Note: the PDK is modified. The flow below ran on IHP SG13G2 with a modified .lib file, in which the cells' delays, pin capacitances and power were randomly rescaled. The results are therefore not those of the original IHP SG13G2. The other PDK files (.lef, .gds, wire RC) are unchanged.

`config.mk`:
```
export PLATFORM = ihp-sg13g2
export DESIGN_NAME = pong_ball_ctrl_flat
export DESIGN_NICKNAME = d
export VERILOG_FILES = /design/src/rtl/pong_ball_ctrl_if.sv /design/src/rtl/pong_ball_ctrl.sv /design/src/flat_wrapper.sv
export SDC_FILE = /design/constraint.sdc
export NUM_CORES = 1
export LEC_CHECK = 0
export BUFFER_PORTS_ARGS = -buffer_cell sg13g2_buf_1
export CORE_MARGIN = 22
export CORE_UTILIZATION = 30
export CTS_BUF_LIST = sg13g2_buf_2
export DETAILED_ROUTE_END_ITERATION = 12
export GPL_TIMING_DRIVEN = 0
export LIB_FILES = /design/modified/sg13g2_stdcell_typ_1p20V_25C.lib
export PLACE_DENSITY = 0.48
export REMOVE_ABC_BUFFERS = 1
export SYNTH_ARGS = -nofsm -noshare
export SYNTH_HDL_FRONTEND = slang
export SYNTH_SLANG_ARGS = --single-unit
```
`constraint.sdc`:
```
create_clock -name clk -period 1 [get_ports clk]
set_input_delay 0.1 -clock clk [delete_from_list [all_inputs] [get_ports clk]]
set_output_delay 0.1 -clock clk [all_outputs]
set_load 0.03 [all_outputs]
```
`src/rtl/pong_ball_ctrl_if.sv`:
```
// Signal bundle between the pong ball controller and its environment:
// game inputs (start, tick, paddles) and the LED shift-register / score outputs.
interface pong_ball_ctrl_if;
    logic       start;
    logic       tick;
    logic       btn_l;
    logic       btn_r;
    logic       side;
    logic       data;
    logic       shift_stb;
    logic [2:0] ball_pos;
    logic [3:0] score_l;
    logic [3:0] score_r;
    logic       game_over;

    modport master (
        output start, tick, btn_l, btn_r,
        input  side, data, shift_stb, ball_pos, score_l, score_r, game_over
    );

    modport slave (
        input  start, tick, btn_l, btn_r,
        output side, data, shift_stb, ball_pos, score_l, score_r, game_over
    );
endinterface

```
`src/rtl/pong_ball_ctrl.sv`:
```
// Pong ball controller: moves a single lit LED along an 8-bit shift register,
// handles paddle hits and misses, keeps score and declares the winner.
//
// state    | meaning
// ---------+-------------------------------------------------------------
// IDLE     | after reset, waiting for start
// SERVE    | next tick launches the ball from the current server's end
// MOVE_UP  | ball travelling from bit0 toward bit7 (player R must return)
// MOVE_DN  | ball travelling from bit7 toward bit0 (player L must return)
// POINT    | a point was just scored; next tick serves again or ends game
// OVER     | someone reached WIN_SCORE; scores frozen until start
module pong_ball_ctrl #(
    parameter int unsigned WIN_SCORE = 5
) (
    input logic            clk,
    input logic            rst,
    pong_ball_ctrl_if.slave bus
);

    typedef enum logic [2:0] {
        ST_IDLE,
        ST_SERVE,
        ST_MOVE_UP,
        ST_MOVE_DN,
        ST_POINT,
        ST_OVER
    } state_t;

    localparam logic [3:0] WIN = 4'(WIN_SCORE);

    state_t     state_q, state_d;
    logic       server_q, server_d;       // 0 = player L serves, 1 = player R
    logic       hit_l_q, hit_l_d;
    logic       hit_r_q, hit_r_d;
    logic       tick_q, tick_d;           // accepted tick, step executes next edge
    logic       shift_stb_q, shift_stb_d;
    logic       side_q, side_d;
    logic       data_q, data_d;
    logic [2:0] pos_q, pos_d;
    logic [3:0] score_l_q, score_l_d;
    logic [3:0] score_r_q, score_r_d;
    logic       game_over_q, game_over_d;
    logic       playing;

    always_comb begin
        state_d     = state_q;
        server_d    = server_q;
        side_d      = side_q;
        data_d      = data_q;
        pos_d       = pos_q;
        score_l_d   = score_l_q;
        score_r_d   = score_r_q;
        shift_stb_d = 1'b0;

        playing = (state_q == ST_SERVE) || (state_q == ST_MOVE_UP) ||
                  (state_q == ST_MOVE_DN) || (state_q == ST_POINT);
        // A tick is held off until the previous step's strobe has completed
        tick_d  = bus.tick && playing && !tick_q && !shift_stb_q;

        hit_r_d = (state_q == ST_MOVE_UP) && (pos_q == 3'd7) && (hit_r_q || bus.btn_r);
        hit_l_d = (state_q == ST_MOVE_DN) && (pos_q == 3'd0) && (hit_l_q || bus.btn_l);

        if (((state_q == ST_IDLE) || (state_q == ST_OVER)) && bus.start) begin
            score_l_d = 4'd0;
            score_r_d = 4'd0;
            server_d  = 1'b0;
            state_d   = ST_SERVE;
        end else if (tick_q) begin
            hit_l_d = 1'b0;
            hit_r_d = 1'b0;
            case (state_q)
                ST_SERVE: begin
                    shift_stb_d = 1'b1;
                    data_d      = 1'b1;
                    if (server_q) begin
                        side_d  = 1'b0;
                        pos_d   = 3'd7;
                        state_d = ST_MOVE_DN;
                    end else begin
                        side_d  = 1'b1;
                        pos_d   = 3'd0;
                        state_d = ST_MOVE_UP;
                    end
                end
                ST_MOVE_UP: begin
                    shift_stb_d = 1'b1;
                    data_d      = 1'b0;
                    if (pos_q != 3'd7) begin
                        side_d = 1'b1;
                        pos_d  = pos_q + 3'd1;
                    end else if (hit_r_q || bus.btn_r) begin
                        side_d  = 1'b0;
                        pos_d   = 3'd6;
                        state_d = ST_MOVE_DN;
                    end else begin
                        side_d    = 1'b1;
                        score_l_d = (score_l_q < WIN) ? score_l_q + 4'd1 : score_l_q;
                        server_d  = 1'b1;
                        state_d   = ST_POINT;
                    end
                end
                ST_MOVE_DN: begin
                    shift_stb_d = 1'b1;
                    data_d      = 1'b0;
                    if (pos_q != 3'd0) begin
                        side_d = 1'b0;
                        pos_d  = pos_q - 3'd1;
                    end else if (hit_l_q || bus.btn_l) begin
                        side_d  = 1'b1;
                        pos_d   = 3'd1;
                        state_d = ST_MOVE_UP;
                    end else begin
                        side_d    = 1'b0;
                        score_r_d = (score_r_q < WIN) ? score_r_q + 4'd1 : score_r_q;
                        server_d  = 1'b0;
                        state_d   = ST_POINT;
                    end
                end
                ST_POINT: begin
                    state_d = ((score_l_q == WIN) || (score_r_q == WIN)) ? ST_OVER : ST_SERVE;
                end
                default: begin
                end
            endcase
        end

        game_over_d = (state_d == ST_OVER);
    end

    always_ff @(posedge clk or negedge rst) begin
        if (!rst) begin
            state_q     <= ST_IDLE;
            server_q    <= 1'b0;
            hit_l_q     <= 1'b0;
            hit_r_q     <= 1'b0;
            tick_q      <= 1'b0;
            shift_stb_q <= 1'b0;
            side_q      <= 1'b0;
            data_q      <= 1'b0;
            pos_q       <= 3'd0;
            score_l_q   <= 4'd0;
            score_r_q   <= 4'd0;
            game_over_q <= 1'b0;
        end else begin
            state_q     <= state_d;
            server_q    <= server_d;
            hit_l_q     <= hit_l_d;
            hit_r_q     <= hit_r_d;
            tick_q      <= tick_d;
            shift_stb_q <= shift_stb_d;
            side_q      <= side_d;
            data_q      <= data_d;
            pos_q       <= pos_d;
            score_l_q   <= score_l_d;
            score_r_q   <= score_r_d;
            game_over_q <= game_over_d;
        end
    end

    assign bus.side      = side_q;
    assign bus.data      = data_q;
    assign bus.shift_stb = shift_stb_q;
    assign bus.ball_pos  = pos_q;
    assign bus.score_l   = score_l_q;
    assign bus.score_r   = score_r_q;
    assign bus.game_over = game_over_q;

endmodule

```
`src/flat_wrapper.sv`:
```
// flat-port wrapper written by rule: the top's interface ports become plain ports
module pong_ball_ctrl_flat 
#(
    parameter int unsigned WIN_SCORE = 5
)
  (clk, rst, bus_start, bus_tick, bus_btn_l, bus_btn_r, bus_side, bus_data, bus_shift_stb, bus_ball_pos, bus_score_l, bus_score_r, bus_game_over);
  pong_ball_ctrl_if bus_i ();
  input logic clk;
  input logic rst;
  input wire logic [$bits(bus_i.start)-1:0] bus_start;
  input wire logic [$bits(bus_i.tick)-1:0] bus_tick;
  input wire logic [$bits(bus_i.btn_l)-1:0] bus_btn_l;
  input wire logic [$bits(bus_i.btn_r)-1:0] bus_btn_r;
  output wire logic [$bits(bus_i.side)-1:0] bus_side;
  output wire logic [$bits(bus_i.data)-1:0] bus_data;
  output wire logic [$bits(bus_i.shift_stb)-1:0] bus_shift_stb;
  output wire logic [$bits(bus_i.ball_pos)-1:0] bus_ball_pos;
  output wire logic [$bits(bus_i.score_l)-1:0] bus_score_l;
  output wire logic [$bits(bus_i.score_r)-1:0] bus_score_r;
  output wire logic [$bits(bus_i.game_over)-1:0] bus_game_over;
  assign bus_i.start = bus_start;
  assign bus_i.tick = bus_tick;
  assign bus_i.btn_l = bus_btn_l;
  assign bus_i.btn_r = bus_btn_r;
  assign bus_side = bus_i.side;
  assign bus_data = bus_i.data;
  assign bus_shift_stb = bus_i.shift_stb;
  assign bus_ball_pos = bus_i.ball_pos;
  assign bus_score_l = bus_i.score_l;
  assign bus_score_r = bus_i.score_r;
  assign bus_game_over = bus_i.game_over;
  pong_ball_ctrl #(.WIN_SCORE(WIN_SCORE)) u_core (.clk(clk), .rst(rst), .bus(bus_i));
endmodule
```
`ihp-sg13g2_excerpts/config.mk`:
```
# From ihp-sg13g2/config.mk (excerpt)
# The design's config.mk overrides what is set with ?=.
export DONT_USE_CELLS += \
sg13g2_lgcp_1 \
sg13g2_sighold \
sg13g2_slgcp_1 \
sg13g2_dfrbp_2
export MIN_ROUTING_LAYER    ?= Metal2
export MAX_ROUTING_LAYER    ?= Metal5
```
`ihp-sg13g2_excerpts/tech.lef`:
```
# From ihp-sg13g2/lef/sg13g2_tech.lef (excerpt)
LAYER Metal2
  TYPE ROUTING ;
  DIRECTION VERTICAL ;
  PITCH 0.48 ;
  WIDTH 0.20 ;
END Metal2
LAYER Metal3
  TYPE ROUTING ;
  DIRECTION HORIZONTAL ;
  PITCH 0.42 ;
  WIDTH 0.20 ;
END Metal3
LAYER Metal4
  TYPE ROUTING ;
  DIRECTION VERTICAL ;
  PITCH 0.48 ;
  WIDTH 0.20 ;
END Metal4
LAYER Metal5
  TYPE ROUTING ;
  DIRECTION HORIZONTAL ;
  PITCH 0.42 ;
  WIDTH 0.20 ;
END Metal5
# From ihp-sg13g2/lef/sg13g2_stdcell.lef (excerpt)
SITE CoreSite
  CLASS CORE ;
  SIZE 0.48 BY 3.78 ;
END CoreSite
```
`ihp-sg13g2_excerpts/setRC.tcl`:
```
# From ihp-sg13g2/setRC.tcl (excerpt)
# Resistance in kohm and capacitance in pF, per um of wire. Final timing uses extracted values instead.
set_layer_rc -layer Metal2 -resistance 2.53519E-03 -capacitance 1.69121E-04
set_layer_rc -layer Metal3 -resistance 1.54329E-03 -capacitance 1.82832E-04
set_layer_rc -layer Metal4 -resistance 6.31424E-04 -capacitance 1.66454E-04
set_layer_rc -layer Metal5 -resistance 6.84051E-04 -capacitance 8.57431E-05
set_wire_rc -signal -resistance 2.07259E-03 -capacitance 1.73072E-04
set_wire_rc -clock -resistance 2.48603E-03 -capacitance 1.44812E-04
```
`ihp-sg13g2_excerpts/modified/cells.lib`:
```
/* modified .lib (not the original values) */
/* Excerpt of the modified library that the flow read. It holds, for a selection of cell families,
   the type with the most total area after synthesis (run 1). It also covers part of the worst setup
   path after synthesis (run 1). Delay tables are given for some arcs of that path, cut to the rows
   and columns near its slews and loads. Of an arc's conditions, only those that set its delay on
   the path are kept. Further tables are examples, with their first few index points only.
   Everything else is left out. */
/* /design/modified/sg13g2_stdcell_typ_1p20V_25C.lib (modified) */
library (sg13g2_stdcell_typ_1p20V_25C) {
  delay_model : table_lookup;
  capacitive_load_unit (1,pf);
  leakage_power_unit : "1pW";
  time_unit : "1ns";
  voltage_unit : "1V";
  nom_voltage : 1.2;
  power_lut_template (POWER_7x7ds1) {
    variable_1 : input_transition_time;
    variable_2 : total_output_net_capacitance;
  }
  lu_table_template (TIMING_DELAY_7x7ds1) {
    variable_1 : input_net_transition;
    variable_2 : total_output_net_capacitance;
  }
  power_lut_template (passive_POWER_7x1ds1) {
    variable_1 : input_transition_time;
  }
  cell (sg13g2_a21oi_1) {
    area : 9.072;
    cell_leakage_power : 76.6996;
    pin (Y) {
      direction : "output";
      function : "!((A1*A2)+B1)";
      timing () {
        related_pin : "A1";
        timing_sense : negative_unate;
        timing_type : combinational;
        cell_rise (TIMING_DELAY_7x7ds1) {
          index_1 ("0.0186, 0.0966");
          index_2 ("0.001, 0.0234");
          values ( \
            "0.0539467, 0.205508", \
            "0.083545, 0.242836" \
          );
        }
      }
      internal_power () {
        related_pin : "B1";
        rise_power (POWER_7x7ds1) {
          index_1 ("0.0186, 0.0966, 0.174");
          index_2 ("0.001, 0.0234");
          values ( \
            "0.00149925, 0.00179838", \
            "0.00145951, 0.00163201", \
            "0.00156246, 0.00158083" \
          );
        }
      }
    }
    pin (A1) {
      direction : "input";
      capacitance : 0.00382768;
    }
    pin (A2) {
      direction : "input";
      capacitance : 0.00387285;
    }
    pin (B1) {
      direction : "input";
      capacitance : 0.00365543;
    }
  }
  cell (sg13g2_and2_1) {
    area : 9.072;
    cell_leakage_power : 192.654;
    pin (X) {
      direction : "output";
      function : "(A*B)";
      timing () {
        related_pin : "A";
        timing_sense : positive_unate;
        timing_type : combinational;
        cell_rise (TIMING_DELAY_7x7ds1) {
          index_1 ("0.0186, 0.0966");
          index_2 ("0.001, 0.0234");
          values ( \
            "0.052375, 0.106715", \
            "0.0778049, 0.132914" \
          );
        }
      }
    }
    pin (A) {
      direction : "input";
      capacitance : 0.00231373;
    }
    pin (B) {
      direction : "input";
      capacitance : 0.00230787;
    }
  }
  cell (sg13g2_buf_8) {
    area : 23.5872;
    cell_leakage_power : 817.374;
    pin (X) {
      direction : "output";
      function : "A";
      timing () {
        related_pin : "A";
        timing_sense : positive_unate;
        timing_type : combinational;
        cell_rise (TIMING_DELAY_7x7ds1) {
          index_1 ("0.0186, 0.0966, 0.174");
          index_2 ("0.001, 0.1872, 0.312");
          values ( \
            "0.0787773, 0.181483, 0.243335", \
            "0.132087, 0.23645, 0.298092", \
            "0.166769, 0.273901, 0.335411" \
          );
        }
      }
    }
    pin (A) {
      direction : "input";
      capacitance : 0.00899407;
    }
  }
  cell (sg13g2_dfrbpq_1) {
    area : 48.9888;
    cell_leakage_power : 326.73;
    pin (Q) {
      direction : "output";
      function : "IQ";
      timing () {
        related_pin : "CLK";
        timing_sense : non_unate;
        timing_type : rising_edge;
        cell_rise (TIMING_DELAY_7x7ds1) {
          index_1 ("0.0186, 0.0966");
          index_2 ("0.039, 0.0648, 0.108");
          values ( \
            "0.246331, 0.31317, 0.424344", \
            "0.281915, 0.348421, 0.459668" \
          );
        }
      }
    }
    pin (CLK) {
      direction : "input";
      capacitance : 0.00321283;
      internal_power () {
        rise_power (passive_POWER_7x1ds1) {
          index_1 ("0.0186, 0.0966, 0.174");
          values ( \
            "0.0082851, 0.00799537, 0.00801517" \
          );
        }
      }
    }
    pin (D) {
      direction : "input";
      capacitance : 0.00164676;
    }
    pin (RESET_B) {
      direction : "input";
      capacitance : 0.00590053;
    }
    ff (IQ,IQN) {
      clear : "RESET_B'";
      clocked_on : "CLK";
      next_state : "D";
    }
  }
  cell (sg13g2_inv_1) {
    area : 5.4432;
    cell_leakage_power : 76.2339;
    pin (Y) {
      direction : "output";
      function : "!(A)";
      timing () {
        related_pin : "A";
        timing_sense : negative_unate;
        timing_type : combinational;
        cell_rise (TIMING_DELAY_7x7ds1) {
          index_1 ("0.0186, 0.0966, 0.174");
          index_2 ("0.001, 0.0234, 0.039");
          values ( \
            "0.0230325, 0.0950845, 0.143513", \
            "0.0446134, 0.142664, 0.193023", \
            "0.0553944, 0.180354, 0.236585" \
          );
        }
      }
    }
    pin (A) {
      direction : "input";
      capacitance : 0.00367034;
    }
  }
  cell (sg13g2_nand2_1) {
    area : 7.2576;
    cell_leakage_power : 62.5591;
    pin (Y) {
      direction : "output";
      function : "!(A*B)";
      timing () {
        related_pin : "A";
        timing_sense : negative_unate;
        timing_type : combinational;
        cell_fall (TIMING_DELAY_7x7ds1) {
          index_1 ("0.174, 0.3294, 0.6408");
          index_2 ("0.001, 0.0234");
          values ( \
            "0.0585377, 0.179066", \
            "0.0741673, 0.228868", \
            "0.0963318, 0.302355" \
          );
        }
      }
    }
    pin (A) {
      direction : "input";
      capacitance : 0.00346312;
    }
    pin (B) {
      direction : "input";
      capacitance : 0.00357374;
    }
  }
  cell (sg13g2_nor2_1) {
    area : 7.2576;
    cell_leakage_power : 63.8511;
    pin (Y) {
      direction : "output";
      function : "!(A+B)";
      timing () {
        related_pin : "B";
        timing_sense : negative_unate;
        timing_type : combinational;
        cell_fall (TIMING_DELAY_7x7ds1) {
          index_1 ("0.0186, 0.0966");
          index_2 ("0.001, 0.0234, 0.039");
          values ( \
            "0.0177703, 0.0597299, 0.0876509", \
            "0.0349892, 0.0970226, 0.127325" \
          );
        }
      }
      internal_power () {
        related_pin : "B";
        rise_power (POWER_7x7ds1) {
          index_1 ("0.0186, 0.0966");
          index_2 ("0.001, 0.0234, 0.039");
          values ( \
            "0.00236173, 0.00280347, 0.00280612", \
            "0.00227354, 0.00253567, 0.00257322" \
          );
        }
      }
    }
    pin (A) {
      direction : "input";
      capacitance : 0.0031319;
    }
    pin (B) {
      direction : "input";
      capacitance : 0.00300663;
    }
  }
  cell (sg13g2_nor4_2) {
    area : 21.7728;
    pin (Y) {
      direction : "output";
      function : "!(A+B+C+D)";
      timing () {
        related_pin : "D";
        timing_sense : negative_unate;
        timing_type : combinational;
        cell_rise (TIMING_DELAY_7x7ds1) {
          index_1 ("0.0186, 0.0966, 0.174");
          index_2 ("0.001, 0.0468");
          values ( \
            "0.0504354, 0.27533", \
            "0.0700951, 0.29608", \
            "0.0845721, 0.318197" \
          );
        }
      }
    }
    pin (A) {
      direction : "input";
      capacitance : 0.00593165;
    }
    pin (B) {
      direction : "input";
      capacitance : 0.00588867;
    }
    pin (C) {
      direction : "input";
      capacitance : 0.00584222;
    }
    pin (D) {
      direction : "input";
      capacitance : 0.00569999;
    }
  }
  cell (sg13g2_o21ai_1) {
    area : 9.072;
    cell_leakage_power : 97.5128;
    pin (Y) {
      direction : "output";
      function : "!((A1+A2)*B1)";
      timing () {
        related_pin : "A1";
        timing_sense : negative_unate;
        timing_type : combinational;
        cell_rise (TIMING_DELAY_7x7ds1) {
          index_1 ("0.0186, 0.0966");
          index_2 ("0.001, 0.0234");
          values ( \
            "0.0581521, 0.194555", \
            "0.082953, 0.222748" \
          );
        }
      }
    }
    pin (A1) {
      direction : "input";
      capacitance : 0.00330412;
    }
    pin (A2) {
      direction : "input";
      capacitance : 0.00327379;
    }
    pin (B1) {
      direction : "input";
      capacitance : 0.00314544;
    }
  }
  cell (sg13g2_or4_1) {
    area : 14.5152;
    cell_leakage_power : 112.939;
    pin (X) {
      direction : "output";
      function : "(A+B+C+D)";
      timing () {
        related_pin : "B";
        timing_sense : positive_unate;
        timing_type : combinational;
        cell_fall (TIMING_DELAY_7x7ds1) {
          index_1 ("0.0966, 0.174");
          index_2 ("0.001, 0.0234, 0.039");
          values ( \
            "0.170438, 0.241852, 0.275814", \
            "0.186679, 0.258593, 0.292748" \
          );
        }
      }
    }
    pin (A) {
      direction : "input";
      capacitance : 0.00300191;
    }
    pin (B) {
      direction : "input";
      capacitance : 0.00289669;
    }
    pin (C) {
      direction : "input";
      capacitance : 0.00285869;
    }
    pin (D) {
      direction : "input";
      capacitance : 0.00276346;
    }
  }
  cell (sg13g2_xnor2_1) {
    area : 14.5152;
    cell_leakage_power : 218.139;
    pin (Y) {
      direction : "output";
      function : "!(A^B)";
      timing () {
        related_pin : "B";
        timing_sense : positive_unate;
        timing_type : combinational;
        when : "A";
        cell_rise (TIMING_DELAY_7x7ds1) {
          index_1 ("0.0186, 0.0966");
          index_2 ("0.001, 0.0234");
          values ( \
            "0.0905356, 0.179412", \
            "0.13344, 0.22432" \
          );
        }
      }
    }
    pin (A) {
      direction : "input";
      capacitance : 0.0053407;
    }
    pin (B) {
      direction : "input";
      capacitance : 0.00483389;
    }
  }
}
```
# results with the modified .lib
Use of the excerpt's cells after synthesis (run 1).
Instances and area: dfrbpq_1 (number 22, area 1077.8 µm²); nor2_1 (number 14, area 101.6 µm²); a21oi_1 (number 10, area 90.7 µm²); o21ai_1 (number 8, area 72.6 µm²); nand2_1 (number 9, area 65.3 µm²); inv_1 (number 10, area 54.4 µm²); buf_8 (number 2, area 47.2 µm²); nor4_2 (number 2, area 43.5 µm²); or4_1 (number 3, area 43.5 µm²); xnor2_1 (number 3, area 43.5 µm²); and2_1 (number 3, area 27.2 µm²); other types (19) (number 46, area 500.7 µm²); total (number 132, area 2168.1 µm²).

Worst setup path after synthesis (run 1), arc by arc. No wires, ideal clock.

Kind: register to register. Launch clock arrival: 0.0000 ns.

Arc by arc: dfrbpq_1 (pins CLK -> Q, edge in and out rise -> rise, input slew 0.0000 ns, output load 0.0514 pF, arc delay 0.2699 ns, output arrival 0.2699 ns); nand2_1 (pins A -> Y, edge in and out rise -> fall, input slew 0.2001 ns, output load 0.0217 pF, arc delay 0.1779 ns, output arrival 0.4479 ns); or4_1 (pins B -> X, edge in and out fall -> fall, input slew 0.1426 ns, output load 0.0113 pF, arc delay 0.2130 ns, output arrival 0.6608 ns); nor4_2 (pins D -> Y, edge in and out fall -> rise, input slew 0.0564 ns, output load 0.0048 pF, arc delay 0.0789 ns, output arrival 0.7398 ns); xnor2_1 (pins B -> Y, edge in and out rise -> rise, input slew 0.0923 ns, output load 0.0031 pF, arc delay 0.1395 ns, output arrival 0.8792 ns); nor2_1 (pins B -> Y, edge in and out rise -> fall, input slew 0.0960 ns, output load 0.0017 pF, arc delay 0.0367 ns, output arrival 0.9159 ns).

Arrival time: 0.9159 ns. Data required time: 0.8882 ns. Slack: -0.0277 ns.

# results with the modified .lib
==> summary.txt, run 1 <==
Outcome
  – Status: finished with violations
  – Failing checks: setup timing

STA
  – Max-fanout violation count: 0
  – Crit share post-route: 101%
  – RSZ-0062 raised after global routing: yes
  – # setup viols final: 7
  – Worst hold margin: between 0.04 and 0.05 ns
  – Final Hold Violating Endpoints: 0
  – Setup ws final: -0.0135 ns
  – Final Max Tran Viols: 0
  – Period minus WS final: between 1 and 1.5 ns
  – Max Clk Rate: 987 MHz
  – Worst-margin pin slew: approximately 0.21 ns
  – Slew HR: about 91%
  – Skew final: roughly 0.0084 ns

Synthesis
  – Most frequent cell after synthesis: dfrbpq_1
  – Cell Area, Synth: about 2200 um2
  – Most frequent cells after synthesis: dfrbpq_1 (22), nor2_1 (14), a21oi_1 (10), inv_1 (10), nand2_1 (9)
  – Gate count after technology mapping: 132
  – Yosys top cell by area: dfrbpq_1
  – Seq cells post-synth: 22
  – Syn_area_per_cell: approximately 16 um2
  – Most used DFF post-synth: dfrbpq_1
  – Largest cells by area after synthesis: dfrbpq_1 (50%), nor2_1 (4.7%), a21oi_1 (4.2%), o21ai_1 (3.3%), nand2_1 (3.0%)
  – Post-synth top area share: between 40 and 50%
  – Seq/Total Area, Yosys: between 40% and 50%
  – Ys Warns: 1
  – Yosys cell types: 30

Drt
  – Routed len/inst: 24.2 um
  – Router iterations before antenna repair: 4
  – Total Routed Length: about 4600 um
  – Vias per cell: between 5 and 6
  – DR vias: 1119
  – DRT iter0 DRCs: 53
  – Antenna Nets Post-Route: 0
  – DRC viols: 0

Clocking
  – Clk sinks: 22
  – Htree depth: 2
  – Root Driver: buf_2
  – Clk slew on worst S/H paths: ~0.11 ns
  – CTS tree: done
  – CTS Buf Count: 5
  – CTS max path bufs: 2
  – Clock Latency Late Sink: just over 0.3 ns

Floorplan
  – DIE AREA: around 17000 um2
  – Tapcell Cnt: 0
  – Die height: ~130 um
  – Die X: about 130 um
  – CORE AREA: 7030 um2
  – Initial core utilization: between 30% and 40%
  – I/O pin total: 21
  – Cell Rows: 22

Place
  – Dpl hpwl: approximately 3300 um
  – RePlAce Congestion: 0.500
  – Placed Area: about 2300 um2
  – PortBufs: 20

Global route
  – GR Overflow Total: 0
  – Total GRT Usage: under 10%
  – Antenna violations before repair: 0
  – Vias in the first global route: 1124
  – Largest net degree at the start of global routing: 9
  – First-pass GRT wire length: ~6800 um

Worst setup path
  – Startpoint class of the critical path: flip-flop
  – Crit path max fanout: 6
  – Crit end category: flip-flop
  – Worst EP required: 1.20 ns
  – Critical Path AT: about 1.2 ns
  – Critical path class: reg2reg

Power and ir drop
  – Pleak: approximately 0.36 uW
  – Power Dens Cells: 1180 nW/um2
  – Peak supply drop: between 8 and 9 mV

Job
  – Number of max-cap violations: 0

Worst hold path
  – Worst hold path class: in2reg

Layout
  – Ratio of cells with drive above 1 in the final layout: roughly 16%
  – Area Overhead vs Synth: 23.3%
  – Design area: about 2700 um2
  – Inserted Diodes: 0
  – Final Net Count: between 150 and 200
[power breakdown]
group / total (uW) / switching [uW] / internal (uW)
Clock: 300 / 215 / 84.3
Sequential: 1430 / 226 / 1200
Combinational: 1420 / 877 / 542
Total: 3150 / 1320 / 1830
[stage by stage]
stage | setup WS (ns) | power (uW) | std cells | setup TNS (ns) | util [%]
2_1_floorplan | -0.0289 | 2190 | 127 | -0.0838 | -
3_3_place_gp | -0.196 | 2510 | 147 | -4.75 | 31.8
3_5_place_dp | -0.690 | 2550 | 154 | -9.36 | 32.5
4_1_cts | -0.0463 | 3010 | 175 | -0.147 | 35.9
5_1_grt | -0.101 | 3350 | 191 | -0.701 | 38.1
6_report | -0.0135 | 3150 | 191 | -0.0625 | 38.1
[area by class of cell]
type,instances,area [um2]
Clock buffer,5,45.4
Clock inverter,2,10.9
Fill cell,481,4350
Inverter,10,54.4
Multi-Input combinational cell,95,978
Sequential cell,22,1090
Timing Repair Buffer,57,497
[layer usage]
| layer | wire length (um) | up-vias | global-route usage [%] |
|---|---|---|---|
| Metal1 | - | 594 | - |
| Metal2 | 2570 | 513 | 9.20 |
| Metal3 | 2010 | 12 | 6.31 |
| Metal4 | 39 | 0 | 0 |
| Metal5 | 0 | - | 0 |
[cell families (layout without fill, tap and decap cells)]
| group | count (synthesis) | in the layout | share of synthesized area (%) |
|---|---|---|---|
| flip-flops | 22 | 22 | 49.7 |
| AND/OR/NAND/NOR | 66 | 66 | 29.6 |
| buffers and inverters | 15 | 74 | 6.11 |
| XOR/XNOR | 5 | 5 | 3.35 |
| AO/OA/AOI/OAI | 24 | 24 | 11.2 |
[worst max-delay path, cell delays in order (launching register included)]
cell and delay [ns]:
dfrbpq_2 0.24, nand2_1 0.17, or4_1 0.25, nor2_2 0.07, nand3_1 0.09, a21oi_1 0.09
[flip-flops by register name (all words and copies together) (netlist names)]
name                  cells
u_core.hit_r_q            1
u_core.hit_l_q            1
u_core.bus.score_r        4
u_core.bus.game_over      1
u_core.server_q           1
u_core.bus.shift_stb      1
u_core.bus.ball_pos       3
u_core.bus.data           1
u_core.bus.side           1
u_core.tick_q             1
u_core.bus.score_l        4
u_core.state_q            3
[path summary, 6_finish.rpt]
| path | from | endpoint | slack [ns] | cells past startpoint |
|---|---|---|---|---|
| min in group asynchronous | rst | u_core.tick_q$_DFF_PN0_ | 0.06 | 1 |
| max in group asynchronous | rst | u_core.state_q[1]$_DFF_PN0_ | 0.06 | 4 |
| min reg2reg | u_core.bus.shift_stb$_DFF_PN0_ | u_core.tick_q$_DFF_PN0_ | 0.24 | 1 |
| max reg2reg | u_core.bus.ball_pos[1]$_DFFE_PN0P_ | u_core.bus.score_l[2]$_DFFE_PN0P_ | -0.01 | 5 |
| min | bus_btn_l | u_core.hit_l_q$_DFF_PN0_ | 0.04 | 3 |
| max | u_core.bus.ball_pos[1]$_DFFE_PN0P_ | u_core.bus.score_l[2]$_DFFE_PN0P_ | -0.01 | 5 |
[repair_timing]
action / 4_1_cts / 5_1_grt
setup buffers: 13 / 16
gates cloned: 0 / 0
hold buffers: 1 / 0
setup endpoints to repair: 24 / 14
gates resized for setup: 18 / 7
hold endpoints to repair: 1 / 0
pin swaps: 8 / 10
[cell usage in the layout (no fill, tap or decap), types with 3 or more instances in the layout]
master,synthesis,final
buf_1,1,47
dfrbpq_1,22,16
nor2_1,14,12
inv_1,10,12
a21oi_1,10,10
buf_2,1,10
nand2_1,9,9
o21ai_1,8,8
dfrbpq_2,0,6
nor4_1,5,5
nor3_1,5,5
nor2b_1,4,4
a221oi_1,4,4
nand2b_1,6,4
buf_8,2,4
or2_1,3,3
nand2b_2,1,3
or4_1,3,3
and2_1,3,3
xnor2_1,3,3
nand3_1,3,3
(Power assumes the default switching activity.)
==> run 2: changes to the inputs <==
--- a/config.mk
+++ b/config.mk
@@ -5,14 +5,14 @@
 export SDC_FILE = /design/constraint.sdc
 export NUM_CORES = 1
 export LEC_CHECK = 0
-export BUFFER_PORTS_ARGS = -buffer_cell sg13g2_buf_1
 export CORE_MARGIN = 22
 export CORE_UTILIZATION = 30
 export CTS_BUF_LIST = sg13g2_buf_2
 export DETAILED_ROUTE_END_ITERATION = 12
+export DONT_BUFFER_PORTS = 1
 export GPL_TIMING_DRIVEN = 0
 export LIB_FILES = /design/modified/sg13g2_stdcell_typ_1p20V_25C.lib
-export PLACE_DENSITY = 0.48
+export PLACE_DENSITY = 0.44
 export REMOVE_ABC_BUFFERS = 1
 export SYNTH_ARGS = -nofsm -noshare
 export SYNTH_HDL_FRONTEND = slang
# results with the modified .lib
==> summary.txt, run 2 (synthesis gave the netlist of run 1 again) <==
STA
  – Final Hold Violating Endpoints: 22 (was 0)
  – Final Max Tran Viols: 0 (unchanged)
  – Setup TNS: -0.412 ns (was -0.0625 ns)
  – # setup viols final: 9 (was 7)
  – Crit share post-route: 110% (was 101%)
  – Slew HR: 90.2% (was 91.5%)
  – Skew final: 0.00224 ns (was 0.00842 ns)
  – Setup ws final: -0.102 ns (was -0.0135 ns)
  – Worst-margin pin slew: 0.247 ns (was 0.214 ns)
  – Worst hold margin: -0.121 ns (was 0.0439 ns)
  – Period minus WS final: 1.10 ns (was 1.01 ns)
  – RSZ-0062 raised after global routing: yes (unchanged)
  – Max Clk Rate: 908 MHz (was 987 MHz)
  – Max-fanout violation count: 0 (unchanged)

Clocking
  – Clk slew on worst S/H paths: 0.11 ns (about the same)
  – Hold-fix buffers, CTS: 3 (was 1)
  – CTS max path bufs: 2 (unchanged)
  – Root Driver: buf_2 (unchanged)
  – Clock Latency Late Sink: 0.30 ns (was 0.31 ns)
  – CTS tree: done (unchanged)
  – CTS Buf Count: 5 (unchanged)
  – Clk sinks: 22 (unchanged)
  – Htree depth: 2 (unchanged)

Layout
  – Final Net Count: 155 (was 197)
  – Design area: 2360 um2 (was 2670 um2)
  – Ratio of cells with drive above 1 in the final layout: 19.5% (was 15.7%)
  – Most common cell after layout, fill and taps aside: dfrbpq_1 (was buf_1)
  – Area Overhead vs Synth: 8.79% (was 23.3%)
  – Inserted Diodes: 0 (unchanged)
  – Layout fillers: 482 (was 481)
  – Most frequent cells in the layout: dfrbpq_1 (14), nor2_1 (12), inv_1 (12) (was buf_1 (47), dfrbpq_1 (16), nor2_1 (12), inv_1 (12))

Global route
  – Vias in the first global route: 1006 (was 1124)
  – Total GRT Usage: 3.88% (was 3.79%)
  – First-pass GRT wire length: 6890 um (was 6840 um)
  – GR Overflow Total: 0 (unchanged)
  – Antenna violations before repair: 0 (unchanged)
  – Largest net degree at the start of global routing: 23 (was 9)

Worst setup path
  – Worst EP required: 1.19 ns (was 1.20 ns)
  – Crit end category: flip-flop (unchanged)
  – Critical path class: reg2reg (unchanged)
  – Critical Path AT: 1.30 ns (was 1.21 ns)
  – Largest stage delay, worst path: 0.27 ns (was 0.25 ns)
  – Slowest CP cell: dfrbpq_2 (was or4_1)
  – CP cell instances: or4_1 > nor4_2 > buf_1 > nand3_1 > a21oi_1 (was nand2_1 > or4_1 > nor2_2 > nand3_1 > a21oi_1)
  – Startpoint class of the critical path: flip-flop (unchanged)
  – Crit path max fanout: 7 (was 6)

Outcome
  – Status: finished with violations (unchanged)
  – Failing checks: hold timing, setup timing (was setup timing)

Power and ir drop
  – Pleak: 0.383 uW (was 0.357 uW)
  – Peak supply drop: 5.53 mV (was 8.33 mV)
  – Design Power: 2850 uW (was 3150 uW)
  – Power Dens Cells: 1210 nW/um2 (was 1180 nW/um2)

Drt
  – Routed len/inst: 28.8 um (was 24.2 um)
  – DR vias: 991 (was 1119)
  – Antenna Nets Post-Route: 0 (unchanged)
  – DRT iter0 DRCs: 54 (was 53)
  – Vias per cell: 6.65 (was 5.86)
  – Router iterations before antenna repair: 4 (unchanged)
  – DRC viols: 0 (unchanged)
  – Total Routed Length: 4290 um (was 4620 um)

Floorplan
  – DIE AREA: 16600 um2 (unchanged)
  – Cell Rows: 22 (unchanged)
  – Die X: 129 um (unchanged)
  – I/O pin total: 21 (unchanged)
  – Die height: 129 um (unchanged)
  – Initial core utilization: 30.9% (unchanged)
  – CORE AREA: 7030 um2 (unchanged)
  – Tapcell Cnt: 0 (unchanged)

Place
  – RePlAce Congestion: 0.491 (was 0.500)
  – PortBufs: 0 (was 20)
  – Dpl hpwl: 3060 um (was 3330 um)
  – Placed Area: 2120 um2 (was 2290 um2)

Worst hold path
  – Worst hold path class: in2async (was in2reg)

Job
  – Number of max-cap violations: 0 (unchanged)
==> run 2: worst max-delay path, delay by kind of cell, from the launching register on <==
family | cells | cell delay (ns)
flops | 1 | 0.27
simple gates | 3 | 0.46
buf+inv | 1 | 0.17
compound gates | 1 | 0.09
==> run 2: final cells by class <==
type                            count  area, um2  area share, %
Clock inverter                      2       10.9          0.462
Inverter                           10       54.4           2.31
Sequential cell                    22       1090           46.3
Clock buffer                        5       45.4           1.92
Timing Repair Buffer               15        154           6.54
Multi-Input combinational cell     95       1000           42.5
==> run 2: routing by layer <==
| metal | routed length (um) | up-vias | GRT usage (%) | part of all wire (%) |
|---|---|---|---|---|
| Metal1 | - | 510 | - | - |
| Metal2 | 2270 | 465 | 9.49 | 53 |
| Metal3 | 1950 | 16 | 6.42 | 45 |
| Metal4 | 62 | 0 | 0 | 1.4 |
| Metal5 | 0 | - | 0 | 0 |
==> run 2: power by group <==
group          internal, uW  switching (uW)  total (uW)
clock network          84.3             215         300
logic                   339             531         871
registers              1210             465        1680
==> run 2: path summary, 6_finish.rpt <==
| path | slack (ns) | cells past startpoint | startpoint | to |
|---|---|---|---|---|
| min reg2reg | 0.31 | 1 | u_core.tick_q$_DFF_PN0_ | u_core.tick_q$_DFF_PN0_ |
| max reg2reg | -0.10 | 5 | u_core.bus.ball_pos[0]$_DFFE_PN0P_ | u_core.bus.score_r[2]$_DFFE_PN0P_ |
| min in group clk | 0.07 | 5 | bus_btn_r | u_core.server_q$_DFFE_PN0P_ |
| max | -0.10 | 5 | u_core.bus.ball_pos[0]$_DFFE_PN0P_ | u_core.bus.score_r[2]$_DFFE_PN0P_ |
| max in group asynchronous | 1.10 | 0 | rst | u_core.bus.score_r[0]$_DFFE_PN0P_ |
| min | -0.12 | 0 | rst | u_core.bus.score_l[0]$_DFFE_PN0P_ |
==> run 2: stage by stage <==
stage	utilization [%]	hold WS, ns	cells	worst slack (ns)
after CTS	33.1	-0.128	148	-0.112
after detailed placement	30.2	0.189	131	-0.236
after global placement	29.8	0.187	127	-0.173
after floorplan	-	0.184	127	-0.0289
after global routing	33.6	-0.156	149	-0.182
final	33.6	-0.121	149	-0.102
==> run 2: repair_timing <==
action / in CTS / in global routing
pin swaps: 8 / 4
endpoints found under the setup margin: 16 / 14
endpoints found under the hold margin: 25 / 22
resized for setup: 15 / 6
setup buffers: 7 / 1
==> run 3: changes to the inputs <==
--- a/config.mk
+++ b/config.mk
@@ -5,6 +5,7 @@
 export SDC_FILE = /design/constraint.sdc
 export NUM_CORES = 1
 export LEC_CHECK = 0
+export ABC_AREA = 1
 export CORE_MARGIN = 22
 export CORE_UTILIZATION = 30
 export CTS_BUF_LIST = sg13g2_buf_2
# results with the modified .lib
==> summary.txt, run 3 <==
Floorplan
  – Die height: 131 um (was 129 um)
  – Initial core utilization: 31.6% (was 30.9%)
  – CORE AREA: 7190 um2 (was 7030 um2)
  – I/O pin total: 21 (unchanged)
  – Cell Rows: 22 (unchanged)
  – DIE AREA: 17100 um2 (was 16600 um2)
  – Die X: 131 um (was 129 um)
  – Tapcell Cnt: 0 (unchanged)

Synthesis
  – Proportion of synthesized area in mux cells: 0% (unchanged)
  – Seq cells post-synth: 22 (unchanged)
  – Ys Warns: 1 (unchanged)
  – Gate count after technology mapping: 161 (was 132)
  – Seq/Total Area, Yosys: 47.5% (was 49.7%)
  – Syn_area_per_cell: 14.1 um2 (was 16.4 um2)
  – Yosys top cell by area: dfrbpq_1 (unchanged)
  – Synthesized-area fraction occupied by xor and xnor cells: 1.28% (was 3.35%)
  – Largest cells by area after synthesis: dfrbpq_1 (48%), nor2_1 (8.6%), nand2_1 (7.4%), o21ai_1 (7.2%), nand3_1 (5.2%) (was dfrbpq_1 (50%), nor2_1 (4.7%), a21oi_1 (4.2%), o21ai_1 (3.3%), nand2_1 (3.0%))
  – Most frequent cells after synthesis: nor2_1 (27), nand2_1 (23), dfrbpq_1 (22), o21ai_1 (18), inv_1 (14) (was dfrbpq_1 (22), nor2_1 (14), a21oi_1 (10), inv_1 (10), nand2_1 (9))
  – Most frequent cell after synthesis: nor2_1 (was dfrbpq_1)
  – Post-synthesis compound-gate area fraction: 7.60% (was 11.2%)
  – Post-synthesis simple-gate area fraction: 38.0% (was 29.6%)
  – Post-synth top area share: 47.5% (was 49.7%)
  – Yosys cell types: 22 (was 30)
  – Largest family of logic cells by synthesized area: simple AND/OR/NAND/NOR gates (unchanged)
  – Most used DFF post-synth: dfrbpq_1 (unchanged)
  – Cell Area, Synth: 2270 um2 (was 2170 um2)

Power and ir drop
  – Switching part of the total: 41.3% (was 42.6%)
  – Internal: 1620 uW (was 1640 uW)
  – Psw: 1140 uW (was 1210 uW)
  – Clock power share: 10.8% (was 10.5%)
  – Pleak: 0.384 uW (was 0.383 uW)
  – Seq pwr share: 51.8% (was 58.9%)
  – Gate power share: 37.4% (was 30.6%)
  – Design Power: 2760 uW (was 2850 uW)
  – Peak supply drop: 5.14 mV (was 5.53 mV)
  – Power Dens Cells: 1090 nW/um2 (was 1210 nW/um2)

Drt
  – Total Routed Length: 4560 um (was 4290 um)
  – Antenna Nets Post-Route: 0 (unchanged)
  – Vias per cell: 6.03 (was 6.65)
  – DRC viols: 0 (unchanged)
  – Router iterations before antenna repair: 4 (unchanged)
  – DR vias: 1103 (was 991)
  – DRT iter0 DRCs: 28 (was 54)
  – Routed len/inst: 24.9 um (was 28.8 um)

Layout
  – Most frequent cells in the layout: nor2_1 (27), nand2_1 (22), o21ai_1 (18) (was dfrbpq_1 (14), nor2_1 (12), inv_1 (12))
  – Ratio of cells with drive above 1 in the final layout: 20.2% (was 19.5%)
  – Final Net Count: 189 (was 155)
  – Most common cell after layout, fill and taps aside: nor2_1 (was dfrbpq_1)
  – Design area: 2520 um2 (was 2360 um2)
  – Area Overhead vs Synth: 11.3% (was 8.79%)
  – Final core utilization: 35.1% (was 33.6%)
  – Inserted Diodes: 0 (unchanged)

Place
  – RePlAce Congestion: 0.486 (was 0.491)
  – PortBufs: 0 (unchanged)
  – Dpl hpwl: 3360 um (was 3060 um)
  – Placed Area: 2270 um2 (was 2120 um2)

STA
  – Final Max Tran Viols: 0 (unchanged)
  – Period minus WS final: 1.00 ns (was 1.10 ns)
  – Setup TNS: -0.00253 ns (was -0.412 ns)
  – Crit share post-route: 100% (was 110%)
  – Worst hold margin: -0.136 ns (was -0.121 ns)
  – RSZ-0062 raised after global routing: yes (unchanged)
  – Final Hold Violating Endpoints: 22 (unchanged)
  – Max Clk Rate: 998 MHz (was 908 MHz)
  – Slew HR: 91.6% (was 90.2%)
  – Worst-margin pin slew: 0.211 ns (was 0.247 ns)
  – Max-fanout violation count: 0 (unchanged)
  – Skew final: 0.0132 ns (was 0.00224 ns)
  – # setup viols final: 2 (was 9)
  – Setup ws final: -0.00170 ns (was -0.102 ns)

Outcome
  – Failing checks: hold timing, setup timing (unchanged)
  – Status: finished with violations (unchanged)

Global route
  – Total GRT Usage: 3.75% (was 3.88%)
  – GR Overflow Total: 0 (unchanged)
  – Largest net degree at the start of global routing: 23 (unchanged)
  – Vias in the first global route: 1083 (was 1006)
  – First-pass GRT wire length: 7060 um (was 6890 um)
  – Antenna violations before repair: 0 (unchanged)

Clocking
  – CTS Buf Count: 5 (unchanged)
  – CTS tree: done (unchanged)
  – Hold-fix buffers, CTS: 1 (was 3)
  – Clock Latency Late Sink: 0.32 ns (was 0.30 ns)
  – Clk slew on worst S/H paths: 0.11 ns (about the same)
  – CTS max path bufs: 2 (unchanged)
  – Htree depth: 2 (unchanged)
  – Clk sinks: 22 (unchanged)
  – Root Driver: buf_2 (unchanged)

Worst setup path
  – Crit end category: flip-flop (unchanged)
  – Startpoint class of the critical path: flip-flop (unchanged)
  – Crit path max fanout: 7 (unchanged)
  – FF-to-FF Start: u_core.bus.ball_pos[0]$_DFFE_PN0P_ (unchanged)
  – Critical path class: reg2reg (unchanged)
  – Critical Path AT: 1.20 ns (was 1.30 ns)
  – Worst EP required: 1.20 ns (was 1.19 ns)
  – Worst r2r path cells: 10 (was 5)
  – Reg-to-Reg End: u_core.bus.game_over$_DFF_PN0_ (was u_core.bus.score_r[2]$_DFFE_PN0P_)
  – R2R setup slack: -0.002 ns (was -0.10 ns)

Worst hold path
  – Worst hold path class: in2async (unchanged)

Job
  – Number of max-cap violations: 0 (unchanged)
## run 3: cell types whose count changed after synthesis, moves of 4 or more
cell,before,now
nand3_1,3,13
a221oi_1,4,0
nor2_1,14,27
a21oi_1,10,1
nand2_2,0,4
nor2_2,0,4
o21ai_1,8,18
nand2_1,9,23
inv_1,10,14
## run 3: stage by stage
step	setup WS, ns	std cells
final	-0.00170	183
after detailed placement	-0.210	162
after global routing	-0.0930	183
after CTS	-0.0108	174
after floorplan	0.0306	160
after global placement	-0.199	160
## run 3: how the worst max path moves through the flow
stage / startpoint / end / slack, ns / depth (start not counted)
3_3_place_gp: u_core.state_q[0]$_DFF_PN0_ / u_core.bus.game_over$_DFF_PN0_ / -0.20 / 6
5_1_grt: u_core.bus.ball_pos[0]$_DFFE_PN0P_ / u_core.bus.game_over$_DFF_PN0_ / -0.09 / 10
4_1_cts: u_core.state_q[1]$_DFF_PN0_ / u_core.bus.score_l[2]$_DFFE_PN0P_ / -0.01 / 6
3_5_place_dp: u_core.state_q[0]$_DFF_PN0_ / u_core.bus.game_over$_DFF_PN0_ / -0.21 / 7
6_report: u_core.bus.ball_pos[0]$_DFFE_PN0P_ / u_core.bus.game_over$_DFF_PN0_ / -0.002 / 10
2_1_floorplan: u_core.state_q[0]$_DFF_PN0_ / u_core.bus.score_l[2]$_DFFE_PN0P_ / 0.03 / 5
## run 3: cell families (layout without fill, tap and decap cells)
group | after synthesis | after routing
xor+xnor | 2 | 2
simple gates | 99 | 99
flops | 22 | 22
compound gates | 19 | 19
buf+inv | 19 | 41
## run 3: metal layers
metal	vias up	share of wire [%]	track usage, %	wire, um
Metal1	587	-	-	-
Metal2	502	54	9.22	2450
Metal3	14	44	6.03	2010
Metal4	0	2.2	0.135	102
Metal5	-	0	0	0
## run 3: repair_timing
item,in CTS,in global routing
gates resized for setup,16,5
endpoints found under the hold margin,24,23
pin swaps,5,7
endpoints found under the setup margin,16,13
setup buffers,4,9
## run 3: layout make-up
cell class | instances | area, um2
clock inverters | 2 | 10.9
flip-flops and latches | 22 | 1090
repair buffers | 16 | 158
multi-input cells | 120 | 1090
fillers | 488 | 4660
clock buffers | 5 | 45.4
inverters | 18 | 123
## run 3: power groups by stage
stage                     sequential, uW  clock [uW]  combinational, uW
final                               1430         297               1030
after global routing                1460         350               1140
after CTS                           1450         314                918
after detailed placement            1460           0                831
after global placement              1450           0                814
after floorplan                     1390           0                670
## run 3: critical path, stage by stage, from the launching register on
cell and delay, ns:
dfrbpq_2 0.29, nand2_2 0.08, nor2b_2 0.06, nand2_2 0.08
nand2_1 0.05, nand2_1 0.06, nor2b_2 0.05, nor2b_2 0.06
nor2b_2 0.06, nand2_1 0.05, nor2b_1 0.05
